==> config.mk <==
export PLATFORM = asap7
export DESIGN_NAME = led_count_sched
export DESIGN_NICKNAME = d
export VERILOG_FILES = /design/src/rtl/led_count_sched.sv
export SDC_FILE = /design/constraint.sdc
export NUM_CORES = 1
export LEC_CHECK = 0
export BUFFER_PORTS_ARGS = -buffer_cell BUFx2_ASAP7_75t_R
export CAP_MARGIN = 40
export CELL_PAD_IN_SITES_DETAIL_PLACEMENT = 0
export CELL_PAD_IN_SITES_GLOBAL_PLACEMENT = 2
export CORE_MARGIN = 1
export CORE_UTILIZATION = 45
export CORNER = WC
export CTS_CLUSTER_DIAMETER = 8
export DETAILED_ROUTE_END_ITERATION = 10
export GPL_TIMING_DRIVEN = 0
export PLACE_DENSITY_LB_ADDON = 0.08
export SLEW_MARGIN = 0
export SYNTH_ARGS = -nofsm -noshare
export SYNTH_HDL_FRONTEND = slang
export SYNTH_SLANG_ARGS = --single-unit
==> constraint.sdc <==
# times in ps, capacitances in fF
create_clock -name clk -period 1270 [get_ports clk]
set_input_delay 127 -clock clk [delete_from_list [all_inputs] [get_ports clk]]
set_output_delay 127 -clock clk [all_outputs]
set_load 2 [all_outputs]
==> src/rtl/led_count_sched.sv <==
// Two-requester round-robin front end for a shared LED count sequencer.
// Each grant runs led through 0..MAX_COUNT at the tick rate, then holds done[owner] for one tick.
module led_count_sched #(
  parameter int TICK_DIV  = 1500000,
  parameter int MAX_COUNT = 15,
  parameter int LED_W     = 4
) (
  input  logic             clk,
  input  logic             rst_btn,
  input  logic [1:0]       req,
  output logic [LED_W-1:0] led,
  output logic             busy,
  output logic             owner,
  output logic [1:0]       done
);

  localparam int CNT_W = $clog2(TICK_DIV);
  localparam logic [CNT_W-1:0] TICK_LAST = CNT_W'(TICK_DIV - 1);
  localparam logic [LED_W-1:0] LED_MAX   = LED_W'(MAX_COUNT);

  typedef enum logic [1:0] {
    IDLE  = 2'd0,
    COUNT = 2'd1,
    DONE  = 2'd2
  } state_e;

  state_e           state_q;
  logic [CNT_W-1:0] cnt_q;
  logic [LED_W-1:0] led_q;
  logic             busy_q;
  logic             owner_q;
  logic             last_owner_q;
  logic [1:0]       done_q;
  logic [1:0]       pending_q;
  logic [1:0]       pending_d;

  logic             tick_s;
  logic             grant_s;
  logic             grantee_s;
  logic [1:0]       clr_s;

  function automatic logic [1:0] onehot2(input logic idx);
    return idx ? 2'b10 : 2'b01;
  endfunction

  assign tick_s = (cnt_q == TICK_LAST);

  // Arbitration: ties go to the requester that did not win last time.
  always_comb begin
    grant_s   = 1'b0;
    grantee_s = 1'b0;
    clr_s     = 2'b00;
    if ((state_q == IDLE) && (pending_q != 2'b00)) begin
      grant_s = 1'b1;
      if (pending_q == 2'b11) begin
        grantee_s = ~last_owner_q;
      end else begin
        grantee_s = pending_q[1];
      end
      clr_s = onehot2(grantee_s);
    end else begin
      grant_s = 1'b0;
    end
    pending_d = (pending_q & ~clr_s) | req;
  end

  // Pending latch: one outstanding request per requester, a same-cycle req re-arms it.
  always_ff @(posedge clk or negedge rst_btn) begin
    if (!rst_btn) begin
      pending_q <= 2'b00;
    end else begin
      pending_q <= pending_d;
    end
  end

  // Sequencer FSM with registered outputs.
  always_ff @(posedge clk or negedge rst_btn) begin
    if (!rst_btn) begin
      state_q      <= IDLE;
      cnt_q        <= '0;
      led_q        <= '0;
      busy_q       <= 1'b0;
      owner_q      <= 1'b0;
      last_owner_q <= 1'b1;
      done_q       <= 2'b00;
    end else begin
      case (state_q)
        IDLE: begin
          cnt_q  <= '0;
          led_q  <= '0;
          done_q <= 2'b00;
          if (grant_s) begin
            state_q      <= COUNT;
            busy_q       <= 1'b1;
            owner_q      <= grantee_s;
            last_owner_q <= grantee_s;
          end else begin
            busy_q <= 1'b0;
          end
        end
        COUNT: begin
          if (tick_s) begin
            cnt_q <= '0;
            if (led_q == LED_MAX) begin
              state_q <= DONE;
              done_q  <= onehot2(owner_q);
            end else begin
              led_q <= led_q + LED_W'(1);
            end
          end else begin
            cnt_q <= cnt_q + CNT_W'(1);
          end
        end
        DONE: begin
          if (tick_s) begin
            cnt_q   <= '0;
            state_q <= IDLE;
            led_q   <= '0;
            busy_q  <= 1'b0;
            done_q  <= 2'b00;
          end else begin
            cnt_q <= cnt_q + CNT_W'(1);
          end
        end
        default: begin
          state_q <= IDLE;
          cnt_q   <= '0;
          led_q   <= '0;
          busy_q  <= 1'b0;
          done_q  <= 2'b00;
        end
      endcase
    end
  end

  assign led   = led_q;
  assign busy  = busy_q;
  assign owner = owner_q;
  assign done  = done_q;

endmodule

# Word level (Yosys, flattened, before mapping)
# Cells that the tools add are included.
[classes]
addsub = 2
n_eq_ne = 10
mux = 24
bitwise_logic = 5
n_reduce_logical = 9
[op_table]
columns = ["op", "n"]
rows = [
  ["21-bit two-way mux", 2],
  ["21-bit by 1-bit adder with 21-bit output, second input constant", 1],
  ["21-bit == test, second input constant", 1],
  ["2-bit two-way mux", 9],
  ["4-bit two-way mux", 3],
  ["2-bit inequality test, second input constant", 5],
  ["4-bit case mux with 2 select lines", 1],
  ["1-bit two-way mux", 6],
  ["2-bit case mux with 3 select lines", 1],
  ["3-bit AND reduction", 2],
  ["4-bit by 1-bit adder with 4-bit output, second input constant", 1],
  ["2-bit == test, second input constant", 2],
  ["4-bit == test, second input constant", 1],
  ["2-bit case mux with 2 select lines", 1],
  ["2-bit AND reduction", 2],
  ["4-bit AND reduction", 1],
  ["1-bit case mux with 3 select lines", 1],
  ["2-bit bitwise AND", 1],
  ["2-bit by 1-bit == test with 1-bit output, second input constant", 1],
  ["2-bit logical NOT", 1],
  ["1-bit inverter", 2],
  ["2-bit inverter", 1],
  ["2-bit bitwise OR", 1],
  ["2-bit nonzero test", 1],
  ["2 further kinds", 2],
]
[totals]
register_bits = 34
output_inout_bits = 8
word_cells = 58

# Logic depth before layout (Yosys ltp)
# Gate-level depths: netlist of the first run.
[depth]
ltp_word = 8
mapped_depth = 7
depth_no_buf = 5

# Worst setup path before layout of the first run
# OpenSTA, ideal clock, no wires.
[synth_path]
path_kind = "register -> register"
start = "reg cnt_q[0]"
end = "reg cnt_q[19]"
setup_time_ps = 33.3
arrival_ps = 485.7
path_slack_ps = 751.0
stages_incl_launch_ff = 8
cell_sequence = "DFFASRHQNx1 OR5x1 BUFx6f OR5x1 BUFx6f OR4x1 XOR2x2 AND2x4"
[synth_via]
elab_chain_cells = 3
elab_cells_between_ends = 4
[synth_lines]
columns = ["element", "line", "source"]
rows = [
  ["start: declaration", "28", "logic [CNT_W-1:0] cnt_q;"],
  ["start signal: assignment", "111", "cnt_q <= cnt_q + CNT_W'(1);"],
  ["start signal: assignment", "122", "cnt_q <= cnt_q + CNT_W'(1);"],
  ["21-bit by 1-bit adder with 21-bit output or 21-bit == test (tied branches)", "111, 122, 46", ""],
  ["21-bit two-way mux (*)", "102, 115", ""],
  ["21-bit two-way mux (*)", "n/a", ""],
]
# Every way passes the cells marked *; elsewhere a longest branch is shown, timed or not.
# A chain may end at the register's enable or synchronous reset.

# Final worst setup path of the first run
# Ends and elaborated chain as after synthesis.

==> results of run 1 <==
[cell usage in the layout (no fill, tap or decap), types with 7 or more instances in the layout]
master                   synthesis  routed
OAI21x1_ASAP7_75t_R              7       7
BUFx2_ASAP7_75t_R                4      20
TIEHIx1_ASAP7_75t_R              1      34
NAND2x1_ASAP7_75t_R             13      13
INVx1_ASAP7_75t_R               16      16
AO21x1_ASAP7_75t_R               8       8
AND3x1_ASAP7_75t_R              17      17
DFFASRHQNx1_ASAP7_75t_R         34      34
OR3x1_ASAP7_75t_R                9       9
[logic make-up after synthesis]
logic type | count (synthesis) | share of synthesized area, %
simple gates | 72 | 27.8
compound gates | 25 | 11.6
other cells | 1 | 0.175
xor+xnor | 6 | 3.84
flops | 34 | 51.4
buf+inv | 22 | 5.12
[power by group]
| group | total (mW) | switching, mW | leakage (nW) | internal [mW] |
|---|---|---|---|---|
| Clock | 0.0131 | 0.00902 | 8.60 | 0.00409 |
| Sequential | 0.0276 | 0.00441 | 70.8 | 0.0231 |
| Combinational | 0.0143 | 0.00617 | 207 | 0.00791 |
[layout make-up]
class,instances,area (um^2)
Fill cell,301,24.4
Sequential cell,34,12.9
Multi-Input combinational cell,103,10.8
Tap cell,54,1.57
Tie cell,34,1.49
Timing Repair Buffer,11,0.802
Inverter,16,0.700
Buffer,6,0.583
Clock buffer,5,0.365
Clock inverter,3,0.248
[critical path: cells and delay by family, from the launching register on]
kind,cells,cell delay [ps]
buffers and inverters,2,76
and+or+nand+nor,4,260
xor gates and xnor gates,1,61
DFF,1,127
[flip-flops by register name, indices dropped and copies added (netlist names)]
register      count
busy              1
cnt_q            21
done              2
last_owner_q      1
led               4
owner             1
pending_q         2
state_q           2
[metal layers]
layer | up-vias | track usage, % | routed length [um]
M2 | 940 | 13.3 | 168
M5 | 0 | 2.17 | 13
M1 | 623 | - | -
M3 | 48 | 12.8 | 216
M4 | 13 | 1.90 | 18
M7 | - | 0 | 0
M6 | 0 | 0 | 0
[worst paths after layout]
path / end / slack [ps] / cells after the start
worst max-delay path: cnt_q[19]$_DFF_PN0_ / 715 / 7
worst min-delay path: pending_q[1]$_DFF_PN0_ / 68 / 2
worst max register to register: cnt_q[19]$_DFF_PN0_ / 715 / 7
worst min register to register: busy$_DFFE_PN0P_ / 82 / 1
max in group asynchronous: last_owner_q$_DFFE_PN1P_ / 1076 / 1
min in group asynchronous: cnt_q[5]$_DFF_PN0_ / 84 / 1
[metrics by stage]
| stage | setup WS, ps | instance area, um^2 | total power, mW | instances | utilization [%] |
|---|---|---|---|---|---|
| final | 715 | 29.5 | 0.0550 | 266 | 54.7 |
| after global routing | 701 | 29.5 | 0.0573 | 266 | 54.7 |
| after CTS | 714 | 29.5 | 0.0555 | 266 | 54.7 |
| after detailed placement | 726 | 28.9 | 0.0425 | 258 | 53.6 |
| after global placement | 733 | 28.9 | 0.0421 | 258 | 53.6 |
| after floorplan | 751 | 26.5 | 0.0396 | 193 | - |
==> summary.md, run 1 <==
| Metric | Value |
|---|---|
| Result of the run | completed |
| CTS root buf | BUFx2_ASAP7_75t_R |
| Total of endpoints with negative setup slack in the final report | 0 |
| Vias | 1624 |
| Routability-driven placement congestion ratio | 0.561 |
| Cell row count | 27 |
| Post-route DRC | 0 |
| Syn-to-layout area delta | 17.7% |
| Commonest cells post-synth | 34 x DFFASRHQNx1_ASAP7_75t_R, 17 x AND3x1_ASAP7_75t_R, 16 x INVx1_ASAP7_75t_R |
| Remaining Overflow, GRT | 0 |
| Insertion delay of the later-clocked pin in the worst-skew pair | ~79 ps |
| Router iterations before antenna repair | 3 |
| Die Area | 89.5 um^2 |
| Top-Level Pins | 12 |
| Routed via count divided by cell count | just over 6 |
| Largest net degree at the start of global routing | 35 |
| Worst setup path startpoint | cnt_q[0]$_DFF_PN0_ |
| CP Data Arrival Time | between 600 and 700 ps |
| Critical R2R Launch | cnt_q[0]$_DFF_PN0_ |
| Number of hold violations in the final report | 0 |
| Total wire length | 417 um |
| Peak fanout along the critical path | 10 |
| Post-layout net count | about 220 |
| Number of violations of the max-capacitance limit | 0 |
| Data required time at the worst endpoint | 1323 ps |
| CP Capture Type | register |
| Sort of element at the start of the critical path | register |
| Clock tree from TritonCTS | built |
| Mean instance size in the synthesized netlist | about 0.16 um^2 |
| Overall die width | between 9 and 10 um |
| Unique masters post-synth | 29 |
| Number of nets with antenna violations after detailed routing | 0 |
| Most instantiated library cell after synthesis | DFFASRHQNx1_ASAP7_75t_R |
| Drt first-iter violations | 37 |
| Post-synthesis instance total | 160 |
| Final count of pins violating max slew | 0 |
| Fraction of final layout cells sized beyond drive strength 1 | around 23% |
| Setup repair after global routing missed its margin | no |
| Detailed placer's ending HPWL | roughly 310 um |
| Cell leakage power | 286 nW |
| Starting utilization of the core area | 46.5% |
| Hold-fix buffers at CTS | 0 |
| Overall die height | 9.46 um |
| Core area | 53.9 um^2 |
| Minimum period implied by the final worst setup slack | ~550 ps |
| Number of global-route vias before repair | 1586 |
| Primary flip-flop cell chosen by synthesis mapping | DFFASRHQNx1_ASAP7_75t_R |
| Delay of the slowest cell on the worst path | roughly 130 ps |
| Routed len/inst | 1.57 um |
| Power per Cell Area | about 1900 nW/um^2 |
| H-tree Lvls | 2 |
| Hold path start | req[1] |
| Clock slew seen by the registers of the worst setup and hold paths | approximately 57 ps |
| Path type of the worst setup path | register to register |
| Yosys reg bits | 34 |
| Async set or reset register ratio after synthesis | 100% |
| Hold Crit Class | primary input to register |
| Port buffer count | 11 |
| Cell at the slowest stage of the critical path | DFFASRHQNx1_ASAP7_75t_R |
| Final setup TNS | 0 ps |
| Setup Skew | just under 9 ps |
| Part of the Yosys area used for sequential elements | 51.4% |
| Worst slack on hold paths | a little under 70 ps |
| Total clock buffers created by CTS | 5 |
| Critical Path, Cell by Cell | OR5x1, BUFx6f, OR5x1, BUFx6f, OR4x1, XOR2x2, AND2x4 |
| Timing-limited maximum frequency | 1800 MHz |
| Post-CTS setup repair buffer count | 0 |
| Final worst path period share | 43.7% |
| Cell taking the most area after synthesis | DFFASRHQNx1_ASAP7_75t_R |
| Total standard cell area after synthesis | between 20 and 30 um^2 |
| Global router's overall resource usage | 6.19% |
| Dominant cells by area after synthesis | DFFASRHQNx1_ASAP7_75t_R 51%, AND3x1_ASAP7_75t_R 5.9%, NAND2x1_ASAP7_75t_R 4.5% |
| Transition time at the pin with the least slew margin | between 200 and 250 ps |
| Buffer depth of the longest clock path | 2 |
| Headroom to the max-slew limit | about 27% |
| Sink Count | 34 |
| Global-route wire length before repair | between 700 and 800 um |
| Share of the synthesized area in the top cell type | around half |
| Ant diodes | 0 |
| Worst ir drop on vdd | 0.367 mV |
| Count of cells resized by post-cts repair | 0 |
| Syn. warnings | 1 |
Note: power is estimated with default switching activity, not from simulation.
==> run 2: changes to the inputs <==
--- a/config.mk
+++ b/config.mk
@@ -10,7 +10,7 @@
 export CELL_PAD_IN_SITES_DETAIL_PLACEMENT = 0
 export CELL_PAD_IN_SITES_GLOBAL_PLACEMENT = 2
 export CORE_MARGIN = 1
-export CORE_UTILIZATION = 45
+export CORE_UTILIZATION = 42
 export CORNER = WC
 export CTS_CLUSTER_DIAMETER = 8
 export DETAILED_ROUTE_END_ITERATION = 10
==> constraint.sdc (replaced) <==
# times in ps, capacitances in fF
create_clock -name clk -period 570 [get_ports clk]
set_input_delay 57 -clock clk [delete_from_list [all_inputs] [get_ports clk]]
set_output_delay 57 -clock clk [all_outputs]
set_load 2 [all_outputs]
==> run 2 against run 1 <==
  * First-iteration DRC count is 41% lower
  * Design area is 1.4% higher
  * Routed wire length is 1.2% higher
  * Combinational power is 120% higher
  * Utilization is 3.1 points lower
  * Flip-flop and latch count stayed put
  * Final cell count is 1.5% higher
  * Non-clock buffer count is 2 higher
  * Critical path depth stayed put
  * Via count is 0.62% higher
  * Register-to-register slack worse by 690 ps
  * Highest routed layer unchanged
==> summary.md, run 2 (same netlist as run 1, synthesis figures left out) <==
| Metric | Value |
|---|---|
| Vias | 1634 |
| Power per Cell Area | between 4000 and 5000 nW/um^2 |
| CP Capture Type | register |
| Register-to-register path setup slack | about 25 ps |
| Critical R2R Launch | cnt_q[0]$_DFF_PN0_ |
| Number of nets with antenna violations after detailed routing | 0 |
| Wire length the detailed router placed on M2 | roughly 170 um |
| Clock tree from TritonCTS | built |
| Clock slew seen by the registers of the worst setup and hold paths | roughly 49 ps |
| Register ranked first by flip-flop count | cnt_q |
| Sort of element at the start of the critical path | register |
| Global router's overall resource usage | approximately 5.9% |
| Final count of pins violating max slew | 0 |
| Crit path buf inv count | 2 |
| Data required time at the worst endpoint | just over 600 ps |
| Post-layout net count | around 220 |
| Detailed placer's ending HPWL | approximately 300 um |
| Timing-limited maximum frequency | about 1800 MHz |
| Syn-to-layout area delta | 19.3% |
| Worst ir drop on vdd | ~0.89 mV |
| Buffer depth of the longest clock path | 2 |
| Hold Crit Class | primary input to asynchronous set/reset pin |
| Cell class contributing the biggest share of worst-path delay | simple AND/OR/NAND/NOR gates |
| Flip-flop count of the largest register, all copies and words added | 21 |
| Setup Skew | 7.75 ps |
| Number of hold violations in the final report | 0 |
| Largest net degree at the start of global routing | 35 |
| Sink Count | 34 |
| Number of violations of the max-capacitance limit | 0 |
| Peak fanout along the critical path | 10 |
| Cell row count | 28 |
| Final Power | between 100 and 150 uW |
| Critical Path, Cell by Cell | OR5x1, BUFx6f, OR5x1, BUFx6f, OR4x1, XOR2x2, AND2x4 |
| Headroom to the max-slew limit | 26.1% |
| Fraction of final layout cells sized beyond drive strength 1 | a little under a quarter |
| Final setup TNS | 0 ps |
| Routed len/inst | between 1.5 and 2 um |
| Setup repair after global routing missed its margin | no |
| Minimum period implied by the final worst setup slack | about 550 ps |
| Cell at the slowest stage of the critical path | DFFASRHQNx1_ASAP7_75t_R |
| Remaining Overflow, GRT | 0 |
| Routed via count divided by cell count | 6.05 |
| Hold-fix buffers at CTS | 2 |
| Register Area | between 10 and 15 um^2 |
| Insertion delay of the later-clocked pin in the worst-skew pair | ~76 ps |
| Total wire length | roughly 420 um |
| Worst setup path startpoint | cnt_q[0]$_DFF_PN0_ |
| Amount of wire on M3 after detailed routing | roughly 220 um |
| Count of cells resized by post-cts repair | 0 |
| Multi-input logic area | between 10 and 15 um^2 |
| Overall die height | approximately 9.7 um |
| Result of the run | completed |
| CTS root buf | BUFx2_ASAP7_75t_R |
| Final worst path period share | a little over nine tenths |
| Port buffer count | 11 |
| Router iterations before antenna repair | 4 |
| Post-route DRC | 0 |
| Die Area | between 90 and 100 um^2 |
| Drt first-iter violations | 22 |
| Starting utilization of the core area | a little over two fifths |
| Number of global-route vias before repair | 1591 |
| Transition time at the pin with the least slew margin | around 240 ps |
| Overall die width | between 9 and 10 um |
| Post-CTS setup repair buffer count | 0 |
| WL M4 | ~21 um |
| Total clock buffers created by CTS | 5 |
| Cell area after layout | approximately 30 um^2 |
| Cell leakage power | 292 nW |
| Total of endpoints with negative setup slack in the final report | 0 |
| Routability-driven placement congestion ratio | roughly 0.54 |
| FILL cells | between 300 and 400 |
| Most frequent cells in the layout | 34 x DFFASRHQNx1_ASAP7_75t_R, 34 x TIEHIx1_ASAP7_75t_R, 23 x BUFx2_ASAP7_75t_R |
| Final Core Density | 51.6% |
| Top-Level Pins | 12 |
| Core area | roughly 58 um^2 |
| Ant diodes | 0 |
| Placement-stage cell area | approximately 29 um^2 |
| Path type of the worst setup path | register to register |
| Global-route wire length before repair | roughly 720 um |
| H-tree Lvls | 2 |
| CP Data Arrival Time | 594 ps |
| Delay of the slowest cell on the worst path | ~120 ps |
## run 2: changes by cell type in the layout (fill, tap and decap cells not counted)
| cell | previous run | this run |
|---|---|---|
| BUFx2_ASAP7_75t_R | 20 | 23 |
| INVx3_ASAP7_75t_R | 1 | 0 |
| BUFx10_ASAP7_75t_R | 0 | 1 |
| INVx4_ASAP7_75t_R | 2 | 0 |
| BUFx8_ASAP7_75t_R | 0 | 1 |
## run 2: layout make-up
class | count | share of cell area, %
tie cells | 34 | 4.97
flip-flops and latches | 34 | 43.1
multi-input cells | 103 | 36.3
plain buffers | 6 | 1.95
well taps | 56 | 5.46
repair buffers | 13 | 3.17
inverters | 16 | 2.34
clock buffers | 8 | 2.73
## run 2: routing by layer
metal	track usage, %	share of wire, %	vias to the layer above
M3	11.9	51	65
M1	-	-	627
M4	1.86	5.0	13
M7	0	0	-
M2	12.9	41	929
M5	1.93	2.4	0
M6	0	0	0
## run 2: power by group
part / internal, mW / switching [mW]
logic: 0.0178 / 0.0140
clock network: 0.0187 / 0.0179
registers: 0.0514 / 0.00986
## run 2: final timing paths
check                                                 to  depth (start not counted)
worst max register to register       cnt_q[19]$_DFF_PN0_                          7
worst max-delay path                 cnt_q[19]$_DFF_PN0_                          7
max in group asynchronous       last_owner_q$_DFFE_PN1P_                          1
worst min-delay path                  led[2]$_DFFE_PN0P_                          1
min in group clk                  pending_q[0]$_DFF_PN0_                          3
worst min register to register          busy$_DFFE_PN0P_                          1
## run 2: metrics by stage
step | hold WS, ps | setup slack, ps | cells
2_1_floorplan | 14.2 | 51.0 | 193
3_5_place_dp | 84.1 | 34.2 | 260
4_1_cts | 21.1 | 25.1 | 270
3_3_place_gp | 82.2 | 34.7 | 260
6_report | 19.8 | 24.9 | 270
5_1_grt | 17.8 | 14.2 | 270
==> run 3: changes to the inputs <==
--- a/config.mk
+++ b/config.mk
@@ -5,6 +5,7 @@
 export SDC_FILE = /design/constraint.sdc
 export NUM_CORES = 1
 export LEC_CHECK = 0
+export ABC_AREA = 1
 export BUFFER_PORTS_ARGS = -buffer_cell BUFx2_ASAP7_75t_R
 export CAP_MARGIN = 40
 export CELL_PAD_IN_SITES_DETAIL_PLACEMENT = 0
==> run 3 against run 2 <==
  * Fmax up 19%
  * Highest routed layer unchanged
  * Largest cell class is now multi-input gates
  * Flip-flop and latch count unchanged
  * Utilization down 1.3 points
  * Largest power group unchanged
  * Count of clock-buffer cells in the layout down 3
  * Register-to-register slack better by 87 ps
  * Design area up 22%
  * First-iteration DRC count up 59%
  * Clock power down 18%
  * Sequential power down 45%
  * Combinational power down 89%
  * Final cell count up 27%
==> summary.md, run 3 <==
| Metric | Value |
|---|---|
| Routed len/inst | 1.50 um |
| Peak fanout along the critical path | 10 |
| CTS root buf | BUFx2_ASAP7_75t_R |
| Part of the Yosys area used for sequential elements | between 40% and 50% |
| Timing-limited maximum frequency | 2180 MHz |
| Cell leakage power | 401 nW |
| Capturing instance or port of the critical path | cnt_q[14]$_DFF_PN0_ |
| Sink Count | 34 |
| CP Capture Type | register |
| Routed via count divided by cell count | roughly 5.6 |
| Post-CTS setup repair buffer count | 0 |
| Total wire length | 515 um |
| Die Area | around 110 um^2 |
| Ant diodes | 0 |
| Primary flip-flop cell chosen by synthesis mapping | DFFASRHQNx1_ASAP7_75t_R |
| Worst ir drop on vdd | about 0.73 mV |
| Insertion delay of the later-clocked pin in the worst-skew pair | approximately 80 ps |
| Starting utilization of the core area | between 40% and 50% |
| Number of nets with antenna violations after detailed routing | 0 |
| Register ranked first by flip-flop count | cnt_q |
| Router iterations before antenna repair | 2 |
| Detailed placer's ending HPWL | 385 um |
| Hold Crit Class | primary input to asynchronous set/reset pin |
| XOR/XNOR share of the synthesized area | less than 1% |
| CP Data Arrival Time | 512 ps |
| Register-to-register path setup slack | roughly 110 ps |
| Flip-flop count of the largest register, all copies and words added | 21 |
| Worst path depth | 7 |
| Area fraction in compound gates after synthesis | between 10 and 15% |
| Number of violations of the max-capacitance limit | 0 |
| Headroom to the max-slew limit | about a quarter |
| Fraction of the mapped netlist area in simple logic gates | 39.1% |
| Minimum period implied by the final worst setup slack | about 460 ps |
| Cell class contributing the biggest share of worst-path delay | simple AND/OR/NAND/NOR gates |
| Setup Skew | 9.38 ps |
| Critical R2R Launch | cnt_q[0]$_DFF_PN0_ |
| Routability-driven placement congestion ratio | 0.551 |
| Buffer depth of the longest clock path | 2 |
| Cell at the slowest stage of the critical path | DFFASRHQNx1_ASAP7_75t_R |
| Cells on worst reg2reg path | 7 |
| Final setup TNS | 0 ps |
| Hold-fix buffers at CTS | 2 |
| Crit path buf inv count | 1 |
| Post-synthesis instance total | about 230 |
| Data required time at the worst endpoint | between 600 and 700 ps |
| Post-route DRC | 0 |
| Most frequent cells in the layout | 34 x DFFASRHQNx1_ASAP7_75t_R, 34 x TIEHIx1_ASAP7_75t_R, 29 x NOR2x1_ASAP7_75t_R |
| Adder-cell share of the synthesized area | 0% |
| End of the worst register-to-register path | cnt_q[14]$_DFF_PN0_ |
| Total standard cell area after synthesis | approximately 32 um^2 |
| H-tree Lvls | 2 |
| Worst setup path startpoint | cnt_q[0]$_DFF_PN0_ |
| Transition time at the pin with the least slew margin | 235 ps |
| Unique masters post-synth | 24 |
| Path type of the worst setup path | register to register |
| Total of endpoints with negative setup slack in the final report | 0 |
| Count of cells resized by post-cts repair | 0 |
| Yosys reg bits | 34 |
| Sort of element at the start of the critical path | register |
| Cell taking the most area after synthesis | DFFASRHQNx1_ASAP7_75t_R |
| Share of the synthesized area in the top cell type | 40.8% |
| Syn. warnings | 1 |
| Final count of pins violating max slew | 0 |
| Result of the run | completed |
| Cell row count | 31 |
| Number of global-route vias before repair | about 1900 |
| Clock slew seen by the registers of the worst setup and hold paths | around 56 ps |
| Syn-to-layout area delta | 15.2% |
| Remaining Overflow, GRT | 0 |
| Overall die height | 10.7 um |
| Clock tree from TritonCTS | built |
| Global router's overall resource usage | under 10% |
| Core area | between 70 and 80 um^2 |
| Vias | a little under 2000 |
| Power per Cell Area | ~1900 nW/um^2 |
| Mean instance size in the synthesized netlist | approximately 0.14 um^2 |
| Dominant cells by area after synthesis | DFFASRHQNx1_ASAP7_75t_R 41%, NOR2x1_ASAP7_75t_R 8.0%, NAND2x1_ASAP7_75t_R 6.9% |
| Critical Path, Cell by Cell | NOR2x2, AND2x4, NAND2x2, NOR2x2, AOI21x1, BUFx6f, AND3x2 |
| Delay of the slowest cell on the worst path | 131 ps |
| Number of hold violations in the final report | 0 |
| Final worst path period share | about four fifths |
| Top cell by count, worst path | NOR2x2_ASAP7_75t_R |
| Combinational family with the most area after synthesis | simple AND/OR/NAND/NOR gates |
| Port buffer count | 11 |
| Drt first-iter violations | 35 |
| Fraction of final layout cells sized beyond drive strength 1 | around 25% |
| Setup repair after global routing missed its margin | no |
| Async set or reset register ratio after synthesis | between 90% and 100% |
| Total clock buffers created by CTS | 5 |
| Overall die width | between 10 and 15 um |
| Post-layout net count | 284 |
| Commonest cells post-synth | 34 x DFFASRHQNx1_ASAP7_75t_R, 29 x NOR2x1_ASAP7_75t_R, 28 x INVx1_ASAP7_75t_R |
| Final Core Density | just over 50% |
| Largest net degree at the start of global routing | 35 |
| Top-Level Pins | 12 |
| Most instantiated library cell after synthesis | DFFASRHQNx1_ASAP7_75t_R |
| Global-route wire length before repair | a little under 900 um |
## run 3: cell types whose count changed after synthesis, sizes merged, moves of 8 or more
cell,previous run,this run
NOR2,2,37
NAND3,0,9
NAND2,13,32
INV,16,36
OAI21,7,15
OR4,8,0
## run 3: power by group
group	internal (mW)	switching (mW)	total (mW)
Clock	0.00915	0.0210	0.0301
Combinational	0.000594	0.00272	0.00364
Sequential	0.0336	0.000137	0.0339
## run 3: worst min-delay path by stage
stage                              from                  endpoint  cells past startpoint
global placement    done[1]$_DFFE_PN0P_       done[1]$_DFFE_PN0P_                      1
CTS                              req[0]    pending_q[0]$_DFF_PN0_                      4
floorplan                       rst_btn  last_owner_q$_DFFE_PN1P_                      0
global route                     req[1]    pending_q[1]$_DFF_PN0_                      3
finish                          rst_btn        led[1]$_DFFE_PN0P_                      1
detailed placement  done[1]$_DFFE_PN0P_       done[1]$_DFFE_PN0P_                      1
## run 3: area by class of cell
class	instances	area (um^2)
well taps	62	1.81
fillers	434	35.9
repair buffers	13	0.948
clock inverters	3	0.248
multi-input cells	152	16.4
plain buffers	4	0.525
inverters	36	1.71
tie cells	34	1.49
clock buffers	5	0.365
flip-flops and latches	34	12.9
## run 3: cell families (layout without fill, tap and decap cells)
group	count (synthesis)	in the layout
buffers and inverters	40	61
and+or+nand+nor	115	115
other	1	34
AOI/OAI and AO/OA	36	36
xor gates and xnor gates	1	1
DFF	34	34
## run 3: per-layer routing
layer,share of wire [%],wire [um],global-route usage (%),vias to the layer above
M1,-,-,-,780
M2,43,221,13.5,1090
M3,50,260,12.7,53
M4,4.5,23,1.84,12
M5,1.9,10,1.31,0
M6,0,0,0,0
M7,0,0,0,-
## run 3: per-stage QoR
stage                     cells  worst slack [ps]  power, mW  area (um^2)  hold slack (ps)
after global routing        343              91.1     0.0706         36.4             9.15
after detailed placement    333               111     0.0385         35.6             82.6
after global placement      333               109     0.0385         35.6             83.8
after floorplan             260               157     0.0370         33.0             14.2
after CTS                   343               106     0.0686         36.4             12.4
final                       343               112     0.0676         36.4             15.6
